==> src/rtl/switch_port_q_if.sv <==
// Link bundle for one switch port: ingress handshake, arbiter request/grant
// and egress packet. master = link/arbiter side, slave = switch_port_q.
interface switch_port_q_if #(
    parameter int NUM_PORTS = 4,
    parameter int DATA_W    = 8
);
    logic                 valid_in;
    logic                 in_ready;
    logic [NUM_PORTS-1:0] source_in;
    logic [NUM_PORTS-1:0] target_in;
    logic [DATA_W-1:0]    data_in;
    logic [NUM_PORTS-1:0] req_out;
    logic                 gnt_in;
    logic                 valid_out;
    logic [NUM_PORTS-1:0] source_out;
    logic [NUM_PORTS-1:0] target_out;
    logic [DATA_W-1:0]    data_out;

    modport master (
        output valid_in, source_in, target_in, data_in, gnt_in,
        input  in_ready, req_out, valid_out,
        input  source_out, target_out, data_out
    );

    modport slave (
        input  valid_in, source_in, target_in, data_in, gnt_in,
        output in_ready, req_out, valid_out,
        output source_out, target_out, data_out
    );
endinterface

==> src/rtl/switch_port_q.sv <==
// Switch port: ingress packet FIFO plus IDLE/ROUTE/ARB_WAIT/TRANSMIT FSM that
// requests egress ports from the central arbiter and emits each packet.
// Ports: clk, rst_n (async, active low), port (switch_port_q_if.slave:
//   ingress valid/ready/source/target/data, req/gnt, egress valid/src/tgt/data),
//   err_out (illegal/timed-out packet pulse), drop_cnt (saturating count of
//   packets refused while full), fifo_level (current occupancy).
// Optional: define ARB_TIMEOUT_EN to abandon a request after TIMEOUT cycles.
module switch_port_q #(
    parameter int NUM_PORTS = 4,
    parameter int DATA_W    = 8,
    parameter int DEPTH     = 4,
    parameter int CNT_W     = 8,
    parameter int TIMEOUT   = 16,
    localparam int LVL_W    = $clog2(DEPTH + 1)
) (
    input  logic             clk,
    input  logic             rst_n,
    switch_port_q_if.slave   port,
    output logic             err_out,
    output logic [CNT_W-1:0] drop_cnt,
    output logic [LVL_W-1:0] fifo_level
);

    localparam int PTR_W = $clog2(DEPTH);
    localparam int PKT_W = 2 * NUM_PORTS + DATA_W;

    localparam logic [1:0] S_IDLE     = 2'd0;
    localparam logic [1:0] S_ROUTE    = 2'd1;
    localparam logic [1:0] S_ARB_WAIT = 2'd2;
    localparam logic [1:0] S_TRANSMIT = 2'd3;

    if (DEPTH < 2 || (DEPTH & (DEPTH - 1)) != 0 || TIMEOUT < 1) begin : g_bad_cfg
        $error("switch_port_q: DEPTH must be a power of two >= 2, TIMEOUT >= 1");
    end

    logic [PKT_W-1:0]     mem [DEPTH];
    logic [PTR_W-1:0]     wr_ptr;
    logic [PTR_W-1:0]     rd_ptr;
    logic [LVL_W-1:0]     level_nxt;
    logic                 push;
    logic                 pop;
    logic                 illegal;
    logic [1:0]           state;
    logic [NUM_PORTS-1:0] pkt_src;
    logic [NUM_PORTS-1:0] pkt_tgt;
    logic [DATA_W-1:0]    pkt_data;

    // in_ready is a flop of the occupancy, so a full FIFO refuses a push
    // even in a cycle where the FSM pops.
    assign push = port.valid_in && port.in_ready;
    assign pop  = (state == S_IDLE) && (fifo_level != '0);

    assign illegal = (pkt_tgt == '0) || ((pkt_tgt & pkt_src) != '0);

    always_comb begin
        level_nxt = fifo_level;
        if (push && !pop) begin
            level_nxt = fifo_level + LVL_W'(1);
        end else if (!push && pop) begin
            level_nxt = fifo_level - LVL_W'(1);
        end
    end

    always_ff @(posedge clk) begin
        if (push) begin
            mem[wr_ptr] <= {port.source_in, port.target_in, port.data_in};
        end
    end

    // Pointers wrap naturally because DEPTH is a power of two.
    always_ff @(posedge clk or negedge rst_n) begin
        if (!rst_n) begin
            wr_ptr        <= '0;
            rd_ptr        <= '0;
            fifo_level    <= '0;
            port.in_ready <= 1'b1;
            drop_cnt      <= '0;
        end else begin
            if (push) begin
                wr_ptr <= wr_ptr + PTR_W'(1);
            end
            if (pop) begin
                rd_ptr <= rd_ptr + PTR_W'(1);
            end
            fifo_level    <= level_nxt;
            port.in_ready <= (level_nxt != LVL_W'(DEPTH));
            if (port.valid_in && !port.in_ready && drop_cnt != '1) begin
                drop_cnt <= drop_cnt + CNT_W'(1);
            end
        end
    end

`ifdef ARB_TIMEOUT_EN
    localparam int TO_W = $clog2(TIMEOUT + 1);
    logic [TO_W-1:0] wait_cnt;
`endif

    always_ff @(posedge clk or negedge rst_n) begin
        if (!rst_n) begin
            state           <= S_IDLE;
            pkt_src         <= '0;
            pkt_tgt         <= '0;
            pkt_data        <= '0;
            port.req_out    <= '0;
            port.valid_out  <= 1'b0;
            port.source_out <= '0;
            port.target_out <= '0;
            port.data_out   <= '0;
            err_out         <= 1'b0;
`ifdef ARB_TIMEOUT_EN
            wait_cnt        <= '0;
`endif
        end else begin
            port.valid_out <= 1'b0;
            err_out        <= 1'b0;
            case (state)
                S_IDLE: begin
                    if (pop) begin
                        {pkt_src, pkt_tgt, pkt_data} <= mem[rd_ptr];
                        state <= S_ROUTE;
                    end
                end
                S_ROUTE: begin
                    if (illegal) begin
                        err_out <= 1'b1;
                        state   <= S_IDLE;
                    end else begin
                        port.req_out <= pkt_tgt;
                        state        <= S_ARB_WAIT;
`ifdef ARB_TIMEOUT_EN
                        wait_cnt     <= '0;
`endif
                    end
                end
                S_ARB_WAIT: begin
                    // A grant beats a timeout landing in the same cycle.
                    if (port.gnt_in) begin
                        port.req_out    <= '0;
                        port.valid_out  <= 1'b1;
                        port.source_out <= pkt_src;
                        port.target_out <= pkt_tgt;
                        port.data_out   <= pkt_data;
                        state           <= S_TRANSMIT;
`ifdef ARB_TIMEOUT_EN
                    end else if (wait_cnt == TO_W'(TIMEOUT - 1)) begin
                        port.req_out <= '0;
                        err_out      <= 1'b1;
                        state        <= S_IDLE;
                    end else begin
                        wait_cnt <= wait_cnt + TO_W'(1);
`endif
                    end
                end
                S_TRANSMIT: begin
                    state <= S_IDLE;
                end
                default: begin
                    state <= S_IDLE;
                end
            endcase
        end
    end

endmodule

==> src/flat_wrapper.sv <==
// flat-port wrapper written by rule: the top's interface ports become plain ports
module switch_port_q_flat 
#(
    parameter int NUM_PORTS = 4,
    parameter int DATA_W    = 8,
    parameter int DEPTH     = 4,
    parameter int CNT_W     = 8,
    parameter int TIMEOUT   = 16,
    localparam int LVL_W    = $clog2(DEPTH + 1)
)
  (clk, rst_n, err_out, drop_cnt, fifo_level, port_valid_in, port_source_in, port_target_in, port_data_in, port_gnt_in, port_in_ready, port_req_out, port_valid_out, port_source_out, port_target_out, port_data_out);
  switch_port_q_if #(.NUM_PORTS(NUM_PORTS), .DATA_W(DATA_W)) port_i ();
  input  logic clk;
  input  logic rst_n;
  output logic err_out;
  output logic [CNT_W-1:0] drop_cnt;
  output logic [LVL_W-1:0] fifo_level;
  input wire logic [$bits(port_i.valid_in)-1:0] port_valid_in;
  input wire logic [$bits(port_i.source_in)-1:0] port_source_in;
  input wire logic [$bits(port_i.target_in)-1:0] port_target_in;
  input wire logic [$bits(port_i.data_in)-1:0] port_data_in;
  input wire logic [$bits(port_i.gnt_in)-1:0] port_gnt_in;
  output wire logic [$bits(port_i.in_ready)-1:0] port_in_ready;
  output wire logic [$bits(port_i.req_out)-1:0] port_req_out;
  output wire logic [$bits(port_i.valid_out)-1:0] port_valid_out;
  output wire logic [$bits(port_i.source_out)-1:0] port_source_out;
  output wire logic [$bits(port_i.target_out)-1:0] port_target_out;
  output wire logic [$bits(port_i.data_out)-1:0] port_data_out;
  assign port_i.valid_in = port_valid_in;
  assign port_i.source_in = port_source_in;
  assign port_i.target_in = port_target_in;
  assign port_i.data_in = port_data_in;
  assign port_i.gnt_in = port_gnt_in;
  assign port_in_ready = port_i.in_ready;
  assign port_req_out = port_i.req_out;
  assign port_valid_out = port_i.valid_out;
  assign port_source_out = port_i.source_out;
  assign port_target_out = port_i.target_out;
  assign port_data_out = port_i.data_out;
  switch_port_q #(.NUM_PORTS(NUM_PORTS), .DATA_W(DATA_W), .DEPTH(DEPTH), .CNT_W(CNT_W), .TIMEOUT(TIMEOUT)) u_core (.clk(clk), .rst_n(rst_n), .port(port_i), .err_out(err_out), .drop_cnt(drop_cnt), .fifo_level(fifo_level));
endmodule
==> config.mk <==
export PLATFORM = asap7
export DESIGN_NAME = switch_port_q_flat
export DESIGN_NICKNAME = d
export VERILOG_FILES = /design/src/rtl/switch_port_q_if.sv /design/src/rtl/switch_port_q.sv /design/src/flat_wrapper.sv
export SDC_FILE = /design/constraint.sdc
export NUM_CORES = 1
export LEC_CHECK = 0
export BUFFER_PORTS_ARGS = -buffer_cell BUFx2_ASAP7_75t_R
export CAP_MARGIN = 20
export CORE_MARGIN = 1
export CORE_UTILIZATION = 25
export CORNER = WC
export DETAILED_ROUTE_END_ITERATION = 8
export GPL_TIMING_DRIVEN = 0
export HOLD_SLACK_MARGIN = 8.0
export PLACE_DENSITY = 0.41
export SETUP_SLACK_MARGIN = 40.0
export SLEW_MARGIN = 30
export SYNTH_ARGS = -nofsm -noshare
export SYNTH_HDL_FRONTEND = slang
export SYNTH_SLANG_ARGS = --single-unit
==> constraint.sdc <==
# times in ps, capacitances in fF
create_clock -name clk -period 540 [get_ports clk]
set_clock_uncertainty 20 [all_clocks]
set_input_delay 27 -clock clk [delete_from_list [all_inputs] [get_ports clk]]
set_output_delay 27 -clock clk [all_outputs]
set_load 5 [all_outputs]
* After elaboration in Yosys (flattened, before gate mapping)
Memories as Yosys holds them, arrays and structs flattened. A register that Yosys moved wholly into a read port is not among the register bits. Index checks and enable logic that the tools add are counted.
Operators by class: add/subtract/negate cells 5, equal/unequal tests 8, mux-type cells 15, bitwise gates (word level) 1, reduce and logical (&&, ||, !) cells 20
Operators by type and width (number):
- 8-bit by 1-bit adder with 8-bit output (second input constant) | 1
- 4-bit 2-to-1 mux | 2
- 8-bit != test (second input constant) | 1
- 2-bit case mux with 4 select lines | 1
- 4-bit case mux with 2 select lines | 1
- 1-bit logical AND | 6
- 1-bit 2-to-1 mux | 6
- 2-bit 2-to-1 mux | 3
- 3-bit 2-to-1 mux | 2
- 2-bit AND reduction | 3
- 2-bit by 1-bit adder with 2-bit output (second input constant) | 2
- 4-bit bitwise AND | 1
- 2-bit equality test (second input constant) | 2
- 1-bit logical NOT | 4
- 4-bit logical NOT | 1
- 2-bit != test (second input constant) | 2
- 4-bit nonzero test | 1
- 3-bit by 1-bit adder with 3-bit output (second input constant) | 1
- 3-bit != test (second input constant) | 1
- 3-bit AND reduction | 1
- 3-bit nonzero test | 1
- 3-bit by 1-bit subtractor with 3-bit output (second input constant) | 1
- 2-bit by 1-bit equality test with 1-bit output (second input constant) | 1
- 2-bit logical NOT | 1
- 3 further kinds | 3
Storage, ports and cells: bits in registers 40, input bits 20, memory bits (writable) 64, output and inout bits 34, word-level logic and storage cells 62, memories kept 1
Memory list:
- u_core.mem | depth 4, width 16, read ports 1, clocked after Yosys merged registers in 1, wr ports 1, line switch_port_q.sv:36 | logic [PKT_W-1:0] mem [DEPTH];

* Longest topological paths before layout
Gate-level depths: netlist of run 1.
depth after elaboration 6, gate-level depth with buffers 7, mapped depth without buffers 5

* Worst setup path after synthesis of run 1
No wires, ideal clock.
path kind flip-flop to flip-flop, start point register u_core.rd_ptr[0], end point register u_core.pkt_src[0], stages on the path, launching flop included 7, path buffers 2, period minus slack after synthesis 399.5 ps, arrival time 341.6 ps, slack 140.5 ps, setup time 37.9 ps, required time 482.1 ps, cells stage by stage DFFASRHQNx1 -> BUFx3 -> BUFx3 -> AND2x2 -> AO21x1 -> OA211x2 -> AOI21x1
RTL lines:
- start, declared | line switch_port_q.sv:38 | logic [PTR_W-1:0] rd_ptr;
- start signal, assigned | line switch_port_q.sv:83 | rd_ptr <= rd_ptr + PTR_W'(1);
- end signal, assigned | line switch_port_q.sv:119 | {pkt_src, pkt_tgt, pkt_data} <= mem[rd_ptr];
- end, declared | line switch_port_q.sv:44 | logic [NUM_PORTS-1:0] pkt_src;

==> results.md, run 1 <==
- Die Wd: 19.74 µm
- Count leader, synth: AO21x1
- Crit share post-route: 0.8263
- Critical Path Source Type: register
- Status: finished, final reports clean
- Leak Pwr: roughly 1.1 µW
- Synth area leaders: DFFASRHQNx1 27%, DFFHQNx1 24%, AO21x1 9.7%
- Largest fanout on the critical path: 10
- #FFs+latches synth: 120
- Final Hold Vio Count: 0
- GRT overflow: 0
- Power consumption: 1305 µW
- Ys Warns: 1
- Hold slack final: 16.65 ps
- Cell area after synthesis: approximately 79 µm²
- Final Setup Violations: 0
- Antenna Nets Post-Route: 0
- Port bufs: 53
- Reg area: 39.89 µm²
- Vias: 5456
- Cell taking the most area after synthesis: DFFASRHQNx1
- Drc violations: 0
- Share of cells above drive strength 1: 0.4341
- Top FF cell, synth: DFFHQNx1
- Setup TNS: 0 ps
- RSZ-0062 raised after global routing: no
- CTS tree: built
- Post-route cell area: 102.7 µm²
- Gpl congestion: 0.5239
- Finished Layout Cells: around 910
- Worst path max stage delay: roughly 110 ps
- CTS buffer count: 17
- Global-route wire length before repair: approximately 2.8 mm
- Number of max-cap violations: 0
- ANT cells: 0
- Compound-cell area share of the yosys netlist: 0.2061
- Cells along the critical path: BUFx6f -> BUFx3 -> BUFx3 -> AND2x2 -> AO21x1 -> OA211x2 -> AOI21x1
- Sequential share of the synthesized area: 0.5070
- Fmax achieved: about 2200 MHz
- Reg clk slew, reported paths: around 23 ps
- Fin crit period: about 450 ps
- Post-synthesis adder-cell area fraction: 0
- Die Y-Extent: approximately 20 µm
- CP Buf/Inv Count: 3
- I/O pins: 54
- Starting Density: 0.2531
- Footprint of the multi-input gates: 34.10 µm²
- Most used cell, CP: BUFx3
- Slew @ Worst Pin: 109.5 ps
- Slowest CP cell: DFFASRHQNx1
- Simple-gate share of the synthesized area: 0.2111
- Share of the synthesized area in the top cell type: 0.2698
- Fillers: 1501
- Fin nets: 789
- H-Tree Depth: 4
- Slew Viols, Final: 0
- Area after DPL: between 80 and 90 µm²
- Cell Rows: 65
- Post-synthesis xor/xnor area fraction: 0.01631
- WS Path Type: register to register
- Drt total wl: 1.775 mm
- Most frequent cells after synthesis: 87 x AO21x1, 64 x DFFHQNx1, 56 x DFFASRHQNx1
- Relative slew slack: 0.6578
- Worst-case clock buffer depth: 2
- Root buffer cell: BUFx4
- PD cells: 12710 nW/µm²
- Largest family of logic cells by synthesized area: simple AND/OR/NAND/NOR gates
- First-pass DRT Iterations: 4
- Vias in the first global route: a little over 5000
- DR vias/cell: 5.989
- Asr flop ratio synth: 0.4667
- 1st-iter DRT viols: 122
- WP data arrival: a little over 500 ps
- GR Util All Layers: 0.05772
- Synth-to-Final Area Change: 30.52%
- Number of clock sinks: 120
- Crit-path leading delay family: buffers and inverters
- CORE AREA: 310.8 µm²
- Synthesized area per cell: 0.1441 µm²
- Req. time, crit path: 606 ps
- Cells after DPL: 786
- Crit path capture type: register
- Worst min path class: primary input to register
- Post-DP HPWL: 1.236 mm
- Die ar.: between 300 and 400 µm²
- Largest net degree at the start of global routing: 28
- Maximum VDD drop: 0.002693 V
- Mean routed wirelength per cell: 1.948 µm
- Yosys cell types: 32
- Syn Inst Count: about 550
- Worst skew pair latency: around 120 ps
[metal layers]
layer  vias up  wire (µm)  GRT usage
M7           -          0          0
M6           0          0          0
M5           0         33    0.01547
M4          25         98    0.01703
M3         184        835     0.1096
M2        3058        807     0.1401
M1        2189          -          -
[tightest hold or removal path, delay by kind of cell]
family          cells  cell delay [ps]
compound gates      1               24
simple gates        2               52
buf+inv             3               81
[power breakdown]
part | switching (µW) | internal, µW
sequential | 74.8 | 382
combinational | 268 | 302
clock | 88.7 | 188
[stage by stage]
step | utilization | worst slack (ps)
3_3_place_gp | 0.2855 | 46.40
5_1_grt | 0.3303 | 83.54
4_1_cts | 0.3292 | 48.93
3_5_place_dp | 0.2874 | 54.29
2_1_floorplan | - | 140.5
6_report | 0.3303 | 93.77
[sequential cells by signal, indices dropped and copies added (netlist names), 8 cells and up]
signal                count
u_core.drop_cnt           8
u_core.mem               64
u_core.pkt_data           8
u_core.port.data_out      8
[placed cells by master (no fill, tap or decap), types with 2 or more instances in the layout]
cell type,n
BUFx6f,4
INVx3,5
BUFx24,5
OR3x1,17
BUFx2,157
BUFx3,12
NOR2x1,49
INVx2,3
AND2x2,40
BUFx4f,5
AND2x4,2
AO21x1,87
NAND2x1,39
DFFHQNx1,64
OR4x1,3
OR2x2,19
OA211x2,18
NAND2x2,2
INVx1,39
XNOR2x2,8
OAI22x1,2
BUFx4,2
NOR3x1,2
AND3x4,2
AOI21x1,17
OA21x2,34
BUFx10,17
AOI22x1,2
DFFASRHQNx1,56
TIEHIx1,56
AND3x1,5
[layout make-up]
| class | instances | area share |
|---|---|---|
| multi-input cells | 353 | 0.3321 |
| repair buffers | 149 | 0.1110 |
| clock inverters | 6 | 0.004544 |
| plain buffers | 30 | 0.02684 |
| well taps | 130 | 0.03692 |
| flip-flops and latches | 120 | 0.3885 |
| tie cells | 56 | 0.02385 |
| inverters | 42 | 0.01832 |
| clock buffers | 25 | 0.05793 |
[logic make-up (layout without fill, tap and decap cells)]
logic type | count (synthesis) | in the layout
AND/OR/NAND/NOR | 182 | 182
XOR/XNOR | 8 | 8
other | 1 | 56
flip-flops | 120 | 120
buffers and inverters | 72 | 252
AO/OA/AOI/OAI | 163 | 163
[path summary, 6_finish.rpt]
kind	start	endpoint	slack, ps	cells past startpoint
setup / recovery	u_core.rd_ptr[0]	u_core.pkt_src[2]	94	7
hold / removal	port_gnt_in	u_core.port.data_out[1]	17	6
setup reg to reg	u_core.rd_ptr[0]	u_core.pkt_src[2]	94	7
hold reg to reg	u_core.drop_cnt[7]	u_core.drop_cnt[7]	66	1
max in group asynchronous	rst_n	u_core.port.source_out[2]	387	8
min in group asynchronous	rst_n	u_core.port.in_ready	25	7
[what timing repair did]
item	in CTS	in global routing
hold endpoints to repair	146	1
hold buffers	90	1
gates resized for setup	0	0
setup endpoints to repair	0	1
setup buffers	0	3
Power figures use the tool's default switching activity.
==> run 2, diff against run 1 <==
--- a/config.mk
+++ b/config.mk
@@ -13,7 +13,7 @@
 export DETAILED_ROUTE_END_ITERATION = 8
 export GPL_TIMING_DRIVEN = 0
 export HOLD_SLACK_MARGIN = 8.0
-export PLACE_DENSITY = 0.41
+export PLACE_DENSITY = 0.43
 export SETUP_SLACK_MARGIN = 40.0
 export SLEW_MARGIN = 30
 export SYNTH_ARGS = -nofsm -noshare
==> constraint.sdc (replaced) <==
# times in ps, capacitances in fF
create_clock -name clk -period 390 [get_ports clk]
set_clock_uncertainty 20 [all_clocks]
set_input_delay 19.5 -clock clk [delete_from_list [all_inputs] [get_ports clk]]
set_output_delay 19.5 -clock clk [all_outputs]
set_load 5 [all_outputs]
==> run 2 against run 1 <==
The flow now finishes with violations (negative setup slack). Die area stayed put. Setup slack worse by 100 ps. Largest power group unchanged. Sequential cell count stayed put. First-iteration DRC count is 0.82% higher. Sequential share of layout area is 5.3 points lower. Design area is 16% higher.
==> results.md, run 2 (synthesized netlist as in run 1, its figures left out) <==
- Worst r2r src: u_core.rd_ptr[0]
- Flop2flop setup slack: -9 ps (-103 ps)
- Largest register FFs: 64 (unchanged)
- Status: finished, violations left
- Largest net degree at the start of global routing: 27 (-3.6%)
- Die Wd: 19.74 µm (unchanged)
- CTS buffer count: 17 (unchanged)
- Biggest register: u_core.mem
- Fmax achieved: 2504 MHz (+12%)
- Worst-case clock buffer depth: 2 (unchanged)
- Worst min path class: primary input to register
- Cells after DPL: 786 (unchanged)
- Cells along the critical path: BUFx6f -> BUFx6f -> AND2x2 -> AO21x1 -> OR2x2 -> OA211x2 -> AOI21x1
- Gpl congestion: 0.5241 (about the same)
- Number of clock sinks: 120 (unchanged)
- Cell Rows: 65 (unchanged)
- First-pass DRT Iterations: 4 (unchanged)
- Setup TNS: -164.9 ps (-164.9 ps)
- Drt total wl: 1.997 mm (+13%)
- Most common cell after layout, fill and taps aside: BUFx2
- Finished Layout Cells: 980 (+7.6%)
- GR Util All Layers: 0.06305 (+0.005325)
- Fillers: 1465 (-2.4%)
- Worst hold path depth: 5 (-1)
- Worst R2R End: u_core.pkt_data[5]
- Share of cells above drive strength 1: 0.5729 (+0.1389)
- Worst skew pair latency: 124 ps (about the same)
- Die Y-Extent: 19.74 µm (unchanged)
- Starting Density: 0.2531 (unchanged)
- CORE AREA: 310.8 µm² (unchanged)
- Final Hold Vio Count: 0 (unchanged)
- Die ar.: 389.6 µm² (unchanged)
- H-Tree Depth: 4 (unchanged)
- Final Setup Violations: 56 (+56)
- Number of max-cap violations: 0 (unchanged)
- Slowest CP cell: DFFASRHQNx1
- Post-DP HPWL: 1.242 mm (+0.46%)
- 1st-iter DRT viols: 123 (+0.82%)
- Failing checks: negative setup slack
- Fin nets: 857 (+8.6%)
- ANT cells: 0 (unchanged)
- Most frequent cells in the layout: 156 x BUFx2, 87 x AO21x1, 64 x DFFHQNx1
- Drc violations: 0 (unchanged)
- Synth-to-Final Area Change: 51.33%
- Reg clk slew, reported paths: 21 ps (-2 ps)
- WP data arrival: 466 ps (-46 ps)
- DR vias/cell: 5.877 (-1.9%)
- GRT overflow: 0 (unchanged)
- Largest fanout on the critical path: 5 (-5)
- Most used cell, CP: BUFx6f
- Critical Path Source Type: register
- Slew @ Worst Pin: 91.09 ps (-18.41 ps)
- Final Worst Setup Slack: -9.373 ps (-103.1 ps)
- Mean routed wirelength per cell: 2.038 µm (+4.6%)
- WS Path Type: register to register
- I/O pins: 54 (unchanged)
- Global-route wire length before repair: 3.010 mm (+8.8%)
- Maximum VDD drop: 0.003714 V (+38%)
- Relative slew slack: 0.7153 (+0.05754)
- Port bufs: 53 (unchanged)
- Slew Viols, Final: 0 (unchanged)
- Antenna Nets Post-Route: 0 (unchanged)
- Fin crit period: 399.4 ps (-46.85 ps)
- Crit share post-route: 1.024 (+0.1977)
- PD cells: 16800 nW/µm² (+32%)
- RSZ-0062 raised after global routing: yes
- Hold_sp: port_valid_in
- Reg2reg path depth: 7 (unchanged)
- Vias in the first global route: 5489 (+7.9%)
- Vias: 5759 (+5.6%)
- Worst path max stage delay: 92 ps (-22 ps)
- Root buffer cell: BUFx4
- Power consumption: 2001 µW (+53%)
- Crit path capture type: register
- End of the worst hold path: u_core.wr_ptr[0]
- Req. time, crit path: 457 ps (-149 ps)
- Leak Pwr: 1.575 µW (+42%)
- CTS tree: built
run 2: cell count changes in the layout (fill, tap and decap cells not counted), sizes merged:
cell / delta
BUF: +66
INV: +3
run 2: per-layer routing:
layer	up-vias	track usage	routed length [µm]
M7	-	0	0
M6	0	0	0
M5	0	0.01284	29
M4	35	0.01743	95
M3	162	0.1299	1023
M2	3236	0.1455	848
M1	2326	-	-
run 2: worst max-delay path: cells and delay by family (launching register included):
family	cells	cell delay, ps
flip-flops	1	92
AO/OA/AOI/OAI	3	112
buffers and inverters	2	72
AND/OR/NAND/NOR	2	65
run 2: where the power goes:
part           leakage, µW  switching, µW  internal [µW]
Sequential           0.341            121            529
Clock                0.101            123            189
Combinational         1.13            448            590
run 2: how the worst max path moves through the flow:
stage                           startpoint  slack (ps)  depth (start not counted)                  to
final                     u_core.rd_ptr[0]          -9                          7  u_core.pkt_data[5]
after global routing      u_core.rd_ptr[0]         -16                          7   u_core.pkt_tgt[1]
after CTS                 u_core.rd_ptr[0]          -6                          7   u_core.pkt_src[2]
after detailed placement  u_core.rd_ptr[0]         -57                          6   u_core.pkt_src[0]
after global placement    u_core.rd_ptr[0]         -66                          6   u_core.pkt_src[0]
after floorplan           u_core.rd_ptr[0]          -9                          6   u_core.pkt_src[0]
run 2: per-stage QoR:
step	setup slack (ps)	instance area, µm²	hold WS (ps)	utilization
2_1_floorplan	-9.431	82.06	-43.34	-
6_report	-9.373	119.1	17.28	0.3830
3_5_place_dp	-57.33	90.38	7.158	0.2908
4_1_cts	-5.902	114.3	14.29	0.3678
3_3_place_gp	-65.78	89.71	45.07	0.2886
5_1_grt	-16.20	119.1	12.85	0.3830
run 2: cell type report:
type                            instances  area (µm²)  share of cell area
Buffer                                 30       5.919             0.04972
Clock buffer                           23       4.374             0.03674
Clock inverter                          9      0.7582            0.006368
Inverter                               42       2.143             0.01800
Multi-Input combinational cell        353       38.87              0.3265
Sequential cell                       120       39.89              0.3350
Tap cell                              130       3.791             0.03184
Tie cell                               56       2.449             0.02057
Timing Repair Buffer                  217       20.86              0.1752
run 2: repair_timing:
action | in CTS | in global routing
setup buffers | 63 | 13
setup endpoints to repair | 121 | 126
hold buffers | 75 | 0
gates cloned | 8 | 3
pin swaps | 29 | 15
gates resized for setup | 156 | 75
endpoints found under the hold margin | 150 | 0
